**src/rtl/clk_switch_pkg.sv**
```systemverilog
// Shared types and reset constants for the glitch-free clock switch controller.
package clk_switch_pkg;

  typedef enum logic [1:0] {
    ST_RUN    = 2'd0,
    ST_DRAIN  = 2'd1,
    ST_UPDATE = 2'd2,
    ST_ARM    = 2'd3
  } state_t;

  localparam logic DEFAULT_SEL    = 1'b1;
  localparam int   DEFAULT_FACTOR = 0;

endpackage

```
**src/rtl/clk_switch_ctrl_div.sv**
```systemverilog
// Divided-clock channel: counter, factor register and registered toggle output.
// A synchronous load reloads the factor and forces counter and output to zero.
module clk_div_channel
  import clk_switch_pkg::*;
#(
  parameter int FACTOR_W = 3,
  parameter int CNT_W    = 4
) (
  input  logic                clk,
  input  logic                rst_n,
  input  logic                load,
  input  logic [FACTOR_W-1:0] factor_in,
  output logic                clk_div,
  output logic                clk_div_next
);

  logic [CNT_W-1:0]    cnt;
  logic [CNT_W-1:0]    cnt_next;
  logic [FACTOR_W-1:0] factor;
  logic [FACTOR_W-1:0] factor_next;

  // clk_div_next is exported so the parent can register clk_out in phase with clk_div.
  always_comb begin
    factor_next  = factor;
    cnt_next     = cnt + CNT_W'(1);
    clk_div_next = clk_div;
    if (load) begin
      factor_next  = factor_in;
      cnt_next     = '0;
      clk_div_next = 1'b0;
    end else if (cnt == CNT_W'(factor)) begin
      cnt_next     = '0;
      clk_div_next = ~clk_div;
    end
  end

  always_ff @(posedge clk) begin
    if (!rst_n) begin
      factor  <= FACTOR_W'(DEFAULT_FACTOR);
      cnt     <= '0;
      clk_div <= 1'b0;
    end else begin
      factor  <= factor_next;
      cnt     <= cnt_next;
      clk_div <= clk_div_next;
    end
  end

endmodule

```
**src/rtl/clk_switch_ctrl.sv**
```systemverilog
// Glitch-free clock switch / divider reconfiguration controller.
// Optional CLK_SWITCH_STATUS_EN adds the sw_count completed-switch counter.
module clk_switch_ctrl
  import clk_switch_pkg::*;
#(
  parameter int FACTOR_W = 3,
  parameter int CNT_W    = 4
) (
  input  logic                clk,
  input  logic                rst_n,
  input  logic                enable,
  // cfg handshake: a configuration transfers on a posedge where cfg_valid && cfg_ready;
  // the source holds cfg_* stable while cfg_valid is high and cfg_ready is low.
  input  logic                cfg_valid,
  output logic                cfg_ready,
  input  logic                cfg_sel,
  input  logic [FACTOR_W-1:0] cfg_div_a,
  input  logic [FACTOR_W-1:0] cfg_div_b,
  output logic                clk_a,
  output logic                clk_b,
  output logic                clk_out,
  output logic                sw_done,
  output logic                busy,
`ifdef CLK_SWITCH_STATUS_EN
  output logic [7:0]          sw_count,
`endif
  output state_t              state_dbg
);

  state_t              state;
  state_t              state_next;
  logic                sel_q;
  logic                sel_next;
  logic                gate_q;
  logic                gate_next;
  logic                load;
  logic                sw_done_next;
  logic                pend_sel;
  logic [FACTOR_W-1:0] pend_a;
  logic [FACTOR_W-1:0] pend_b;
  logic                clk_a_next;
  logic                clk_b_next;
  logic                src;
  logic                src_next;

  clk_div_channel #(.FACTOR_W(FACTOR_W), .CNT_W(CNT_W)) u_chan_a (
    .clk          (clk),
    .rst_n        (rst_n),
    .load         (load),
    .factor_in    (pend_a),
    .clk_div      (clk_a),
    .clk_div_next (clk_a_next)
  );

  clk_div_channel #(.FACTOR_W(FACTOR_W), .CNT_W(CNT_W)) u_chan_b (
    .clk          (clk),
    .rst_n        (rst_n),
    .load         (load),
    .factor_in    (pend_b),
    .clk_div      (clk_b),
    .clk_div_next (clk_b_next)
  );

  assign cfg_ready = (state == ST_RUN);
  assign busy      = ~cfg_ready;
  assign state_dbg = state;
  assign src       = sel_q ? clk_a : clk_b;
  assign src_next  = sel_next ? clk_a_next : clk_b_next;

  // The gate only changes while the selected source is low, so no runt pulse escapes.
  always_comb begin
    state_next   = state;
    sel_next     = sel_q;
    gate_next    = gate_q;
    load         = 1'b0;
    sw_done_next = 1'b0;
    case (state)
      ST_RUN: begin
        gate_next = enable ? (gate_q | ~src) : (gate_q & src);
        if (cfg_valid) state_next = ST_DRAIN;
      end
      ST_DRAIN: begin
        if (!src) begin
          gate_next  = 1'b0;
          state_next = ST_UPDATE;
        end
      end
      ST_UPDATE: begin
        load       = 1'b1;
        sel_next   = pend_sel;
        state_next = ST_ARM;
      end
      ST_ARM: begin
        gate_next    = enable;
        sw_done_next = 1'b1;
        state_next   = ST_RUN;
      end
      default: state_next = ST_RUN;
    endcase
  end

  always_ff @(posedge clk) begin
    if (!rst_n) begin
      state    <= ST_RUN;
      sel_q    <= DEFAULT_SEL;
      gate_q   <= 1'b0;
      clk_out  <= 1'b0;
      sw_done  <= 1'b0;
      pend_sel <= DEFAULT_SEL;
      pend_a   <= FACTOR_W'(DEFAULT_FACTOR);
      pend_b   <= FACTOR_W'(DEFAULT_FACTOR);
    end else begin
      state   <= state_next;
      sel_q   <= sel_next;
      gate_q  <= gate_next;
      clk_out <= gate_next & src_next;
      sw_done <= sw_done_next;
      if (cfg_valid && cfg_ready) begin
        pend_sel <= cfg_sel;
        pend_a   <= cfg_div_a;
        pend_b   <= cfg_div_b;
      end
    end
  end

`ifdef CLK_SWITCH_STATUS_EN
  always_ff @(posedge clk) begin
    if (!rst_n) sw_count <= 8'd0;
    else if (sw_done) sw_count <= sw_count + 8'd1;
  end
`endif

endmodule

```
**config.mk**
```make
export PLATFORM = asap7
export DESIGN_NAME = clk_switch_ctrl
export DESIGN_NICKNAME = d
export VERILOG_FILES = /design/src/rtl/clk_switch_pkg.sv /design/src/rtl/clk_switch_ctrl_div.sv /design/src/rtl/clk_switch_ctrl.sv
export SDC_FILE = /design/constraint.sdc
export NUM_CORES = 1
export LEC_CHECK = 0
export BUFFER_PORTS_ARGS = -buffer_cell BUFx2_ASAP7_75t_R
export CORE_MARGIN = 1
export CORE_UTILIZATION = 40
export CORNER = TC
export DETAILED_ROUTE_END_ITERATION = 6
export PLACE_DENSITY_LB_ADDON = 0.3
export SLEW_MARGIN = 20
export SYNTH_ARGS = -nofsm -noshare
export SYNTH_HDL_FRONTEND = slang
export SYNTH_SLANG_ARGS = --single-unit
```
**constraint.sdc**
```tcl
# times in ps, capacitances in fF
create_clock -name clk -period 401 [get_ports clk]
set_input_delay 80.2 -clock clk [delete_from_list [all_inputs] [get_ports clk]]
set_output_delay 80.2 -clock clk [all_outputs]
set_load 1 [all_outputs]
```
==> results of run 1 <==
[worst register-to-register path, stage delays in order (launching register included)]
cell and delay (ps):
DFFHQNx1 80, NAND2x1 86, AND3x1 57, AND3x1 29
[registers in the layout (all words and copies together), names as in the netlist]
| register | cells |
|---|---|
| pend_sel | 1 |
| clk_out | 1 |
| pend_a | 3 |
| u_chan_a.factor | 3 |
| state_dbg | 2 |
| u_chan_b.cnt | 4 |
| pend_b | 3 |
| sw_done | 1 |
| u_chan_b.clk_div | 1 |
| gate_q | 1 |
| u_chan_a.clk_div | 1 |
| u_chan_b.factor | 3 |
| sel_q | 1 |
| u_chan_a.cnt | 4 |
[power by group through the flow]
| stage | sequential (W) | combinational, W | clock (W) |
|---|---|---|---|
| 2_1_floorplan | 0.000127 | 0.0000863 | 0 |
| 3_3_place_gp | 0.000129 | 0.0000943 | 0 |
| 3_5_place_dp | 0.000129 | 0.0000957 | 0 |
| 4_1_cts | 0.000126 | 0.0000960 | 0.0000649 |
| 5_1_grt | 0.000127 | 0.000100 | 0.0000680 |
| 6_report | 0.000125 | 0.0000947 | 0.0000642 |
[layout make-up]
cell class              count  area [µm²]  share of cell area (%)
clock buffers               8       0.846                    4.00
inverters                  18       0.802                    3.79
multi-input cells          78        8.34                    39.4
flip-flops and latches     29        8.46                    40.0
well taps                  48        1.40                    6.62
repair buffers             18        1.31                    6.20
[cell usage in the layout, fill, tap and decap left out]
cell	instances
OR4x1	2
OAI21x1	3
DFFHQNx1	29
XNOR2x2	3
OA211x2	14
BUFx2	24
OR2x2	1
XNOR2x1	1
AND3x1	7
OR3x1	3
BUFx10	2
AND2x2	9
NOR2x1	2
AO21x1	8
NAND2x1	11
AOI21x1	1
INVx2	1
XOR2x2	8
INVx1	17
OA21x2	5
[metrics by stage]
step / hold WS, ps / std cells / utilization [%]
after global placement: 69.5 / 191 / 46.8
after CTS: 58.3 / 199 / 48.8
after global routing: 55.3 / 199 / 48.8
after detailed placement: 69.6 / 191 / 46.8
after floorplan: 66.7 / 131 / -
final: 59.7 / 199 / 48.8
[Yosys cell counts, drive strengths merged, types with 2 or more instances]
master / instances
OAI21: 3
AO21: 8
OA21: 5
AND3: 7
XOR2: 8
NAND2: 11
AND2: 9
OR3: 3
DFFHQN: 29
BUF: 6
OA211: 14
NOR2: 2
INV: 18
XNOR2: 4
OR4: 2
[layer usage]
metal / wire length [µm] / share of wire [%] / global-route usage, %
M7: 0 / 0 / 0
M6: 0 / 0 / 0
M5: 6 / 2.3 / 1.52
M4: 26 / 10 / 3.65
M3: 108 / 42 / 8.04
M2: 116 / 45 / 10.3
[how the worst max path moves through the flow]
stage | slack, ps | from | endpoint | depth (start not counted)
final | 102 | state_dbg[0] | busy | 3
after global routing | 92 | state_dbg[0] | busy | 3
after CTS | 100 | state_dbg[0] | busy | 3
after detailed placement | 139 | state_dbg[0] | u_chan_a.cnt[2] | 3
after global placement | 148 | state_dbg[0] | u_chan_b.cnt[2] | 3
after floorplan | 170 | u_chan_b.cnt[0] | clk_out | 5
[kinds of logic (layout without fill, tap and decap cells)]
group | after synthesis | count (layout)
AND/OR/NAND/NOR | 35 | 35
AO/OA/AOI/OAI | 31 | 31
flip-flops | 29 | 29
buffers and inverters | 24 | 44
XOR/XNOR | 12 | 12
==> impl_metrics.csv, run 1 <==
group,metric,value,unit
timing,setup-tns-final,0,ps
timing,min_period,299,ps
power_and_ir_drop,switching_share,28.6,%
die,initial_core_util,41.9,%
die,row_count,24,
synthesis,netlist_instances,131,
clock_tree,insertion_delay,49,ps
power_and_ir_drop,total_power,0.000284,W
setup_path,cp.buffers_inverters,2,
synthesis,synthXorXnorAreaFrac,10.7,%
clock_tree,cts_buffers,5,
setup_path,worst-r2r-setup-slack,137,ps
status,status,"finished clean",
timing,slew_violations,0,
detailed_routing,via_per_inst,5.35,
die,num_io_pins,19,
global_route,gr-total-overflow,0,
setup_path,rr_worst_depth,3,
layout,fin_area,21.2,µm²
detailed_routing,drtPass1Iterations,3,
placement,routabilityCongestion,0.495,
power_and_ir_drop,ir_drop,0.00193,V
setup_path,end_kind,"primary output",
layout,nets,161,
placement,hpwl,199,µm
timing,timing.fmax,3340,MHz
setup_path,crit_chain,"AND2x2 > INVx1 > BUFx2",
layout,syn_to_final_growth,16.4,%
worst_hold_path,hold_class,"in2reg",
timing,setup_slack,102,ps
power_and_ir_drop,pwr-share-comb,33.3,%
timing,setup_viol,0,
clock_tree,path_clk_slew,28,ps
placement,pre_cts_slack,139,ps
placement,numPortBuffers,18,
clock_tree,clockBufferDepth,2,
detailed_routing,drc,0,
timing,rsz0062_at_grt,"false",
die,die_w,8.74,µm
clock_tree,clock_sinks,29,
synthesis,avgSynthCellArea,0.139,µm²
detailed_routing,drtAntennaViolNets,0,
setup_path,critPathTopFamily,"flip-flops",
synthesis,synthSimpleGateAreaFrac,17.0,%
clock_tree,cts_hold_buffers,0,
detailed_routing,num_vias,1064,
worst_hold_path,holdPathStages,2,
power_and_ir_drop,leakage,18.3,nW
flow_run,drv_cap,0,
setup_path,crit_path_start_kind,"register",
clock_tree,ctsRootBufferMaster,"BUFx2",
die,core,43.4,µm²
layout,fill_cells,227,
clock_tree,post-cts-setup-buffers,0,
synthesis,synth_ff_type,"DFFHQNx1",
synthesis,synth_compound_area_share,18.2,%
placement,postPlaceCellArea,20.3,µm²
synthesis,synth_top_area_share,46.5,%
timing,max_slew_margin,51.9,%
global_route,grt_pass1_vias,1098,
setup_path,cpPeakStageDelay,81,ps
die,fp.dieArea,76.4,µm²
clock_tree,cts.htree.levels,2,
synthesis,synth_largest_area_cell,"DFFHQNx1",
power_and_ir_drop,p_per_area,13400,nW/µm²
timing,fin_skew,4.16,ps
synthesis,yosys-top-cells-area,"DFFHQNx1 47%, OA211x2 9.0%, XOR2x2 7.1%",
detailed_routing,wl_per_cell,1.29,µm
power_and_ir_drop,p_seq_share,44.1,%
global_route,grt_pass1_wl,464,µm
clock_tree,tritoncts,"done",
layout,drive_above_1_share,44.4,%
synthesis,synth.distinct_cells,20,
power_and_ir_drop,internal_power,0.000203,W
global_route,grt_max_degree,22,
setup_path,worstPathArrival,219,ps
setup_path,timing.rr.end,"u_chan_a.cnt[2]",
setup_path,path_class,"reg2out",
synthesis,syn_area,18.2,µm²
synthesis,async_flop_share,0,%
clock_tree,cts_resized,0,
detailed_routing,first_iter_violations,16,
power_and_ir_drop,p_clk_share,22.6,%
timing,tightest_slew,154,ps
detailed_routing,drt_wl_total,257,µm
global_route,track_usage,4.75,%
synthesis,ys_seq_area_share,46.5,%
synthesis,synth_fa_ha_area_share,0,%
synthesis,ys_warn_count,1,
setup_path,cp_max_fo,10,
setup_path,crit_required,321,ps
synthesis,synth_comb_area_leader,"compound AO/OA/AOI/OAI gates",
layout,diodes,0,
setup_path,cp_slowest_cell,"DFFHQNx1",
worst_hold_path,hp-start,"cfg_div_a[2]",
synthesis,ys_ff_latch,29,
setup_path,timing.rr.start,"state_dbg[0]",
timing,hold_violations,0,
timing,period_share,74.6,%
power_and_ir_drop,p_sw,0.0000814,W
die,die_y,8.74,µm
synthesis,synth.net_count,142,
worst_hold_path,worstHoldEndpoint,"pend_a[2]",
(Power assumes the default switching activity.)
==> inputs of run 2 (changes only) <==
Clock period 401 ps to 260 ps, I/O delays scaled along.
==> run 2 against run 1 <==
  * Highest routed layer unchanged
  * Count of clock-buffer cells in the layout down 1
  * Cell area up 0.48%
  * Critical endpoint unchanged
  * Sequential power up 53%
  * Sequential share of layout area down 0.19 points
  * Clock power up 20%
  * Worst setup slack worse by 88 ps
  * Register-to-register slack worse by 120 ps
  * Sequential cell count unchanged
  * Routed wire length unchanged
==> impl_metrics.csv, run 2 (synthesized netlist as in run 1, its figures left out) <==
group,metric,value,unit
timing,tightest_slew,89.4,ps
detailed_routing,drtAntennaViolNets,0,
setup_path,crit_chain,"AND2x4 > INVx1 > BUFx2",
layout,fill_cells,221,
global_route,grt_pass1_wl,438,µm
power_and_ir_drop,ir_drop,0.00318,V
worst_hold_path,holdPathStages,2,
layout,top_regs,"u_chan_a.cnt x4, u_chan_b.cnt x4",
clock_tree,clock_sinks,29,
clock_tree,cts_buffers,5,
status,status,"finished clean",
timing,fin_skew,4.62,ps
placement,dp_cells,193,
setup_path,timing.rr.start,"u_chan_b.cnt[0]",
worst_hold_path,worstHoldEndpoint,"pend_b[1]",
die,row_count,24,
power_and_ir_drop,pwr-share-comb,36.3,%
die,initial_core_util,41.9,%
clock_tree,path_clk_slew,28,ps
layout,multi_input_area,8.40,µm²
timing,max_slew_margin,72.1,%
die,core,43.4,µm²
layout,drive_above_1_share,45.5,%
clock_tree,insertion_delay,50,ps
layout,syn_to_final_growth,16.9,%
detailed_routing,drc,0,
flow_run,drv_cap,0,
clock_tree,cts_hold_buffers,0,
worst_hold_path,hold_class,"in2reg",
detailed_routing,drt_wl_total,257,µm
layout,fin_area,21.3,µm²
power_and_ir_drop,switching_share,30.5,%
detailed_routing,drtPass1Iterations,2,
power_and_ir_drop,p_clk_share,18.3,%
placement,routabilityCongestion,0.499,
clock_tree,tritoncts,"done",
clock_tree,clockBufferDepth,2,
global_route,grt_max_degree,22,
setup_path,path_class,"reg2out",
setup_path,timing.rr.end,"clk_out",
global_route,grt_pass1_vias,1082,
timing,slew_violations,0,
setup_path,rr_worst_depth,5,
layout,final_common_cell,"DFFHQNx1",
timing,setup_viol,0,
power_and_ir_drop,internal_power,0.000293,W
layout,diodes,0,
worst_hold_path,hp-start,"cfg_div_b[1]",
power_and_ir_drop,p_per_area,19800,nW/µm²
layout,final_cells,202,
global_route,track_usage,4.58,%
clock_tree,ctsRootBufferMaster,"BUFx2",
setup_path,cpPeakStageDelay,70,ps
die,num_io_pins,19,
die,die_w,8.74,µm
timing,period_share,94.6,%
power_and_ir_drop,p_seq_share,45.4,%
placement,postPlaceCellArea,20.5,µm²
timing,rsz0062_at_grt,"false",
layout,final_cell_mix,"29 x DFFHQNx1, 24 x BUFx2, 17 x INVx1, 14 x OA211x2, 11 x NAND2x1",
detailed_routing,via_per_inst,5.44,
setup_path,worst-r2r-setup-slack,21,ps
setup_path,crit_path_start_kind,"register",
die,die_y,8.74,µm
setup_path,crit_required,208,ps
detailed_routing,wl_per_cell,1.27,µm
layout,seqCellArea,8.46,µm²
clock_tree,cts.htree.levels,2,
setup_path,cp_max_fo,10,
timing,setup-tns-final,0,ps
detailed_routing,first_iter_violations,3,
setup_path,end_kind,"primary output",
die,fp.dieArea,76.4,µm²
detailed_routing,num_vias,1098,
timing,min_period,246,ps
placement,numPortBuffers,18,
timing,hold_violations,0,
setup_path,cp_slowest_cell,"DFFHQNx1",
setup_path,worstPathArrival,194,ps
power_and_ir_drop,p_sw,0.000128,W
power_and_ir_drop,leakage,18.4,nW
placement,hpwl,195,µm
timing,timing.fmax,4070,MHz
layout,nets,164,
global_route,gr-total-overflow,0,
[run 2: cell count changes in the layout (fill, tap and decap cells not counted)]
cell	delta
BUFx3	+3
BUFx10	-2
AND2x2	-1
AND2x4	+1
BUFx4f	+1
INVx3	+1
[run 2: repair_timing]
| action | CTS | global route |
|---|---|---|
| endpoints found under the hold margin | 0 | 0 |
| cloned | 0 | 0 |
| setup endpoints to repair | 1 | 1 |
| setup buffers | 1 | 0 |
| resized for setup | 0 | 1 |
[run 2: worst max-delay path, delay by kind of cell, from the launching register on]
kind                   cells  cell delay, ps
flip-flops                 1              70
AND/OR/NAND/NOR            1              37
buffers and inverters      2              36
[run 2: final cells by class]
type                       instances  area share (%)
multi-input combinational         78            39.5
clock inverter                     1           0.343
timing repair buffer              21            7.41
clock buffer                       7            2.61
inverter                          18            3.77
tap                               48            6.58
sequential                        29            39.8
[run 2: power by group through the flow]
stage | registers, W | logic (W) | clock network, W
5_1_grt | 0.000193 | 0.000161 | 0.0000820
4_1_cts | 0.000191 | 0.000153 | 0.0000780
3_3_place_gp | 0.000198 | 0.000148 | 0
2_1_floorplan | 0.000196 | 0.000133 | 0
6_report | 0.000191 | 0.000153 | 0.0000771
3_5_place_dp | 0.000198 | 0.000150 | 0
[run 2: per-stage QoR]
stage               total power [W]  hold WS [ps]  utilization (%)  setup WS (ps)
finish                     0.000422          30.2             49.0           14.0
global route               0.000436          26.8             49.0           6.11
CTS                        0.000422          29.5             48.9           3.70
detailed placement         0.000348          70.3             47.2           23.8
global placement           0.000346          68.7             47.2           26.4
floorplan                  0.000329          55.9                -           29.4
[run 2: how the worst max path moves through the flow]
stage	slack (ps)	from	to
2_1_floorplan	29	u_chan_b.cnt[0]	clk_out
3_3_place_gp	26	u_chan_b.cnt[0]	clk_out
3_5_place_dp	24	u_chan_b.cnt[0]	clk_out
4_1_cts	4	state_dbg[1]	busy
5_1_grt	6	state_dbg[1]	busy
6_report	14	state_dbg[1]	busy
[run 2: per-layer routing]
layer / vias up / wire length (µm) / GRT usage, %
M4: 9 / 26 / 3.27
M1: 470 / - / -
M7: - / 0 / 0
M2: 583 / 114 / 9.78
M3: 36 / 108 / 7.84
M6: 0 / 0 / 0
M5: 0 / 7 / 1.85
==> inputs of run 3 (changes only) <==
Settings changed: ABC_AREA set to 1.
==> run 3 against run 2 <==
  * Worst hold slack better by 2.4 ps
  * Sequential share of layout area decreased by 5.7 points
  * Cell area is 17% higher
  * Clock power grew 49%
  * Synthesized cell count grew 20%
  * Critical path type unchanged
  * Critical endpoint unchanged
==> impl_metrics.csv, run 3 <==
group,metric,value,unit
status,status,"finished clean",
timing,setup-tns-final,0,ps
synthesis,yosysMostFrequentCell,"DFFHQNx1",
timing,timing.fmax,3990,MHz
placement,numPortBuffers,18,
power_and_ir_drop,ir_drop,0.00400,V
flow_run,drv_cap,0,
clock_tree,cts.htree.levels,2,
placement,pre_cts_slack,33.1,ps
global_route,grt_pass1_wl,548,µm
layout,syn_to_final_growth,18.5,%
synthesis,synth.distinct_cells,22,
synthesis,yosys-top-cells-area,"DFFHQNx1 40%, NOR2x1 8.8%, XNOR2x2 6.9%",
worst_hold_path,holdPathStages,2,
clock_tree,cts_buffers,5,
detailed_routing,drtAntennaViolNets,0,
setup_path,path_class,"reg2out",
timing,slew_violations,0,
die,fp.dieArea,85.4,µm²
power_and_ir_drop,leakage,21.1,nW
die,die_w,9.24,µm
setup_path,rr_worst_depth,6,
detailed_routing,drtPass1Iterations,2,
layout,fill_cells,286,
synthesis,synth.net_count,168,
synthesis,synth_largest_area_cell,"DFFHQNx1",
setup_path,cpPeakStageDelay,81,ps
timing,min_period,251,ps
setup_path,crit_chain,"AND2x4 > INVx4 > BUFx2",
layout,nets,193,
detailed_routing,first_iter_violations,14,
synthesis,synth_top_area_share,40.3,%
die,core,50.4,µm²
detailed_routing,num_vias,1249,
timing,rsz0062_at_grt,"false",
layout,top_regs,"u_chan_a.cnt x4, u_chan_b.cnt x4",
synthesis,async_flop_share,0,%
detailed_routing,wl_per_cell,1.36,µm
timing,setup_slack,9.45,ps
layout,diodes,0,
layout,drive_above_1_share,38.8,%
layout,final_common_cell,"DFFHQNx1",
setup_path,end_kind,"primary output",
timing,max_slew_margin,79.8,%
synthesis,syn_area,21.0,µm²
die,num_io_pins,19,
setup_path,cp_max_fo,7,
setup_path,crit_path_start_kind,"register",
global_route,gr-total-overflow,0,
clock_tree,insertion_delay,51,ps
clock_tree,clock_sinks,29,
synthesis,ys_ff_latch,29,
placement,routabilityCongestion,0.510,
clock_tree,ctsRootBufferMaster,"BUFx2",
timing,tightest_slew,64.8,ps
timing,setup_viol,0,
global_route,track_usage,5.10,%
detailed_routing,drc,0,
setup_path,worstPathArrival,199,ps
synthesis,avgSynthCellArea,0.134,µm²
clock_tree,clockBufferDepth,2,
clock_tree,path_clk_slew,31,ps
clock_tree,tritoncts,"done",
detailed_routing,drt_wl_total,320,µm
synthesis,synth_common_cells,"29 x DFFHQNx1, 21 x NOR2x1, 17 x INVx1, 10 x OAI21x1, 10 x OR3x1",
placement,hpwl,263,µm
detailed_routing,via_per_inst,5.31,
setup_path,crit_required,208,ps
global_route,grt_max_degree,13,
layout,final_cells,235,
die,initial_core_util,41.6,%
synthesis,ys_warn_count,1,
die,row_count,26,
worst_hold_path,hold_class,"in2reg",
timing,fin_skew,5.01,ps
timing,hold_violations,0,
synthesis,netlist_instances,157,
layout,final_cell_mix,"28 x DFFHQNx1, 23 x BUFx2, 21 x NOR2x1, 17 x INVx1",
timing,period_share,96.4,%
clock_tree,cts_hold_buffers,0,
global_route,grt_pass1_vias,1309,
synthesis,ys_seq_area_share,40.3,%
synthesis,synth_ff_type,"DFFHQNx1",
die,die_y,9.24,µm
placement,dp_cells,224,
power_and_ir_drop,p_per_area,21300,nW/µm²
setup_path,cp_slowest_cell,"DFFHQNx1",
## run 3: final timing paths
check	startpoint	endpoint	slack, ps
max	state_dbg[0]	busy	9
min	rst_n	sw_done	33
max reg2reg	state_dbg[0]	u_chan_a.cnt[1]	38
min reg2reg	u_chan_a.factor[1]	u_chan_a.factor[1]	61
## run 3: per-layer routing
| layer | track usage, % | up-vias | wire [µm] |
|---|---|---|---|
| M1 | - | 555 | - |
| M2 | 9.95 | 656 | 134 |
| M3 | 9.83 | 28 | 154 |
| M4 | 2.83 | 10 | 21 |
| M5 | 2.42 | 0 | 9 |
| M6 | 0 | 0 | 0 |
| M7 | 0 | - | 0 |
## run 3: layout make-up
class	count	area [µm²]	area share, %
clock buffer	7	0.919	3.70
clock inverter	1	0.0729	0.293
inverter	22	1.12	4.52
multi-input combinational	102	11.1	44.6
sequential	29	8.47	34.1
tap	52	1.52	6.10
timing repair buffer	22	1.66	6.69
## run 3: cell families (layout without fill, tap and decap cells)
logic type	after synthesis	in the layout	share of synthesized area [%]
AOI/OAI and AO/OA	39	39	20.2
buffers and inverters	26	52	6.81
DFF	29	29	40.3
xor gates and xnor gates	13	13	9.94
and+or+nand+nor	50	50	22.7
## run 3: repair_timing
item | in CTS | in global routing
gates resized for setup | 1 | 0
setup buffers | 0 | 3
endpoints found under the setup margin | 1 | 1
## run 3: stage by stage
stage               power (W)  utilization (%)  hold WS (ps)  instance area, µm²
floorplan            0.000392                -          59.4                21.0
global placement     0.000416             46.8          63.3                23.6
detailed placement   0.000418             46.8          63.0                23.6
CTS                  0.000529             48.8          30.0                24.6
global route         0.000549             49.3          29.1                24.9
finish               0.000530             49.3          32.6                24.9
## run 3: critical path, delay by kind of cell, from the launching register on
family	cells	cell delay (ps)
and+or+nand+nor	1	34
buffers and inverters	2	31
DFF	1	81
## run 3: report_power, final
part / internal (W) / total [W] / switching (W)
Sequential: 0.000178 / 0.000210 / 0.0000318
Combinational: 0.000101 / 0.000206 / 0.000104
Clock: 0.0000661 / 0.000115 / 0.0000484
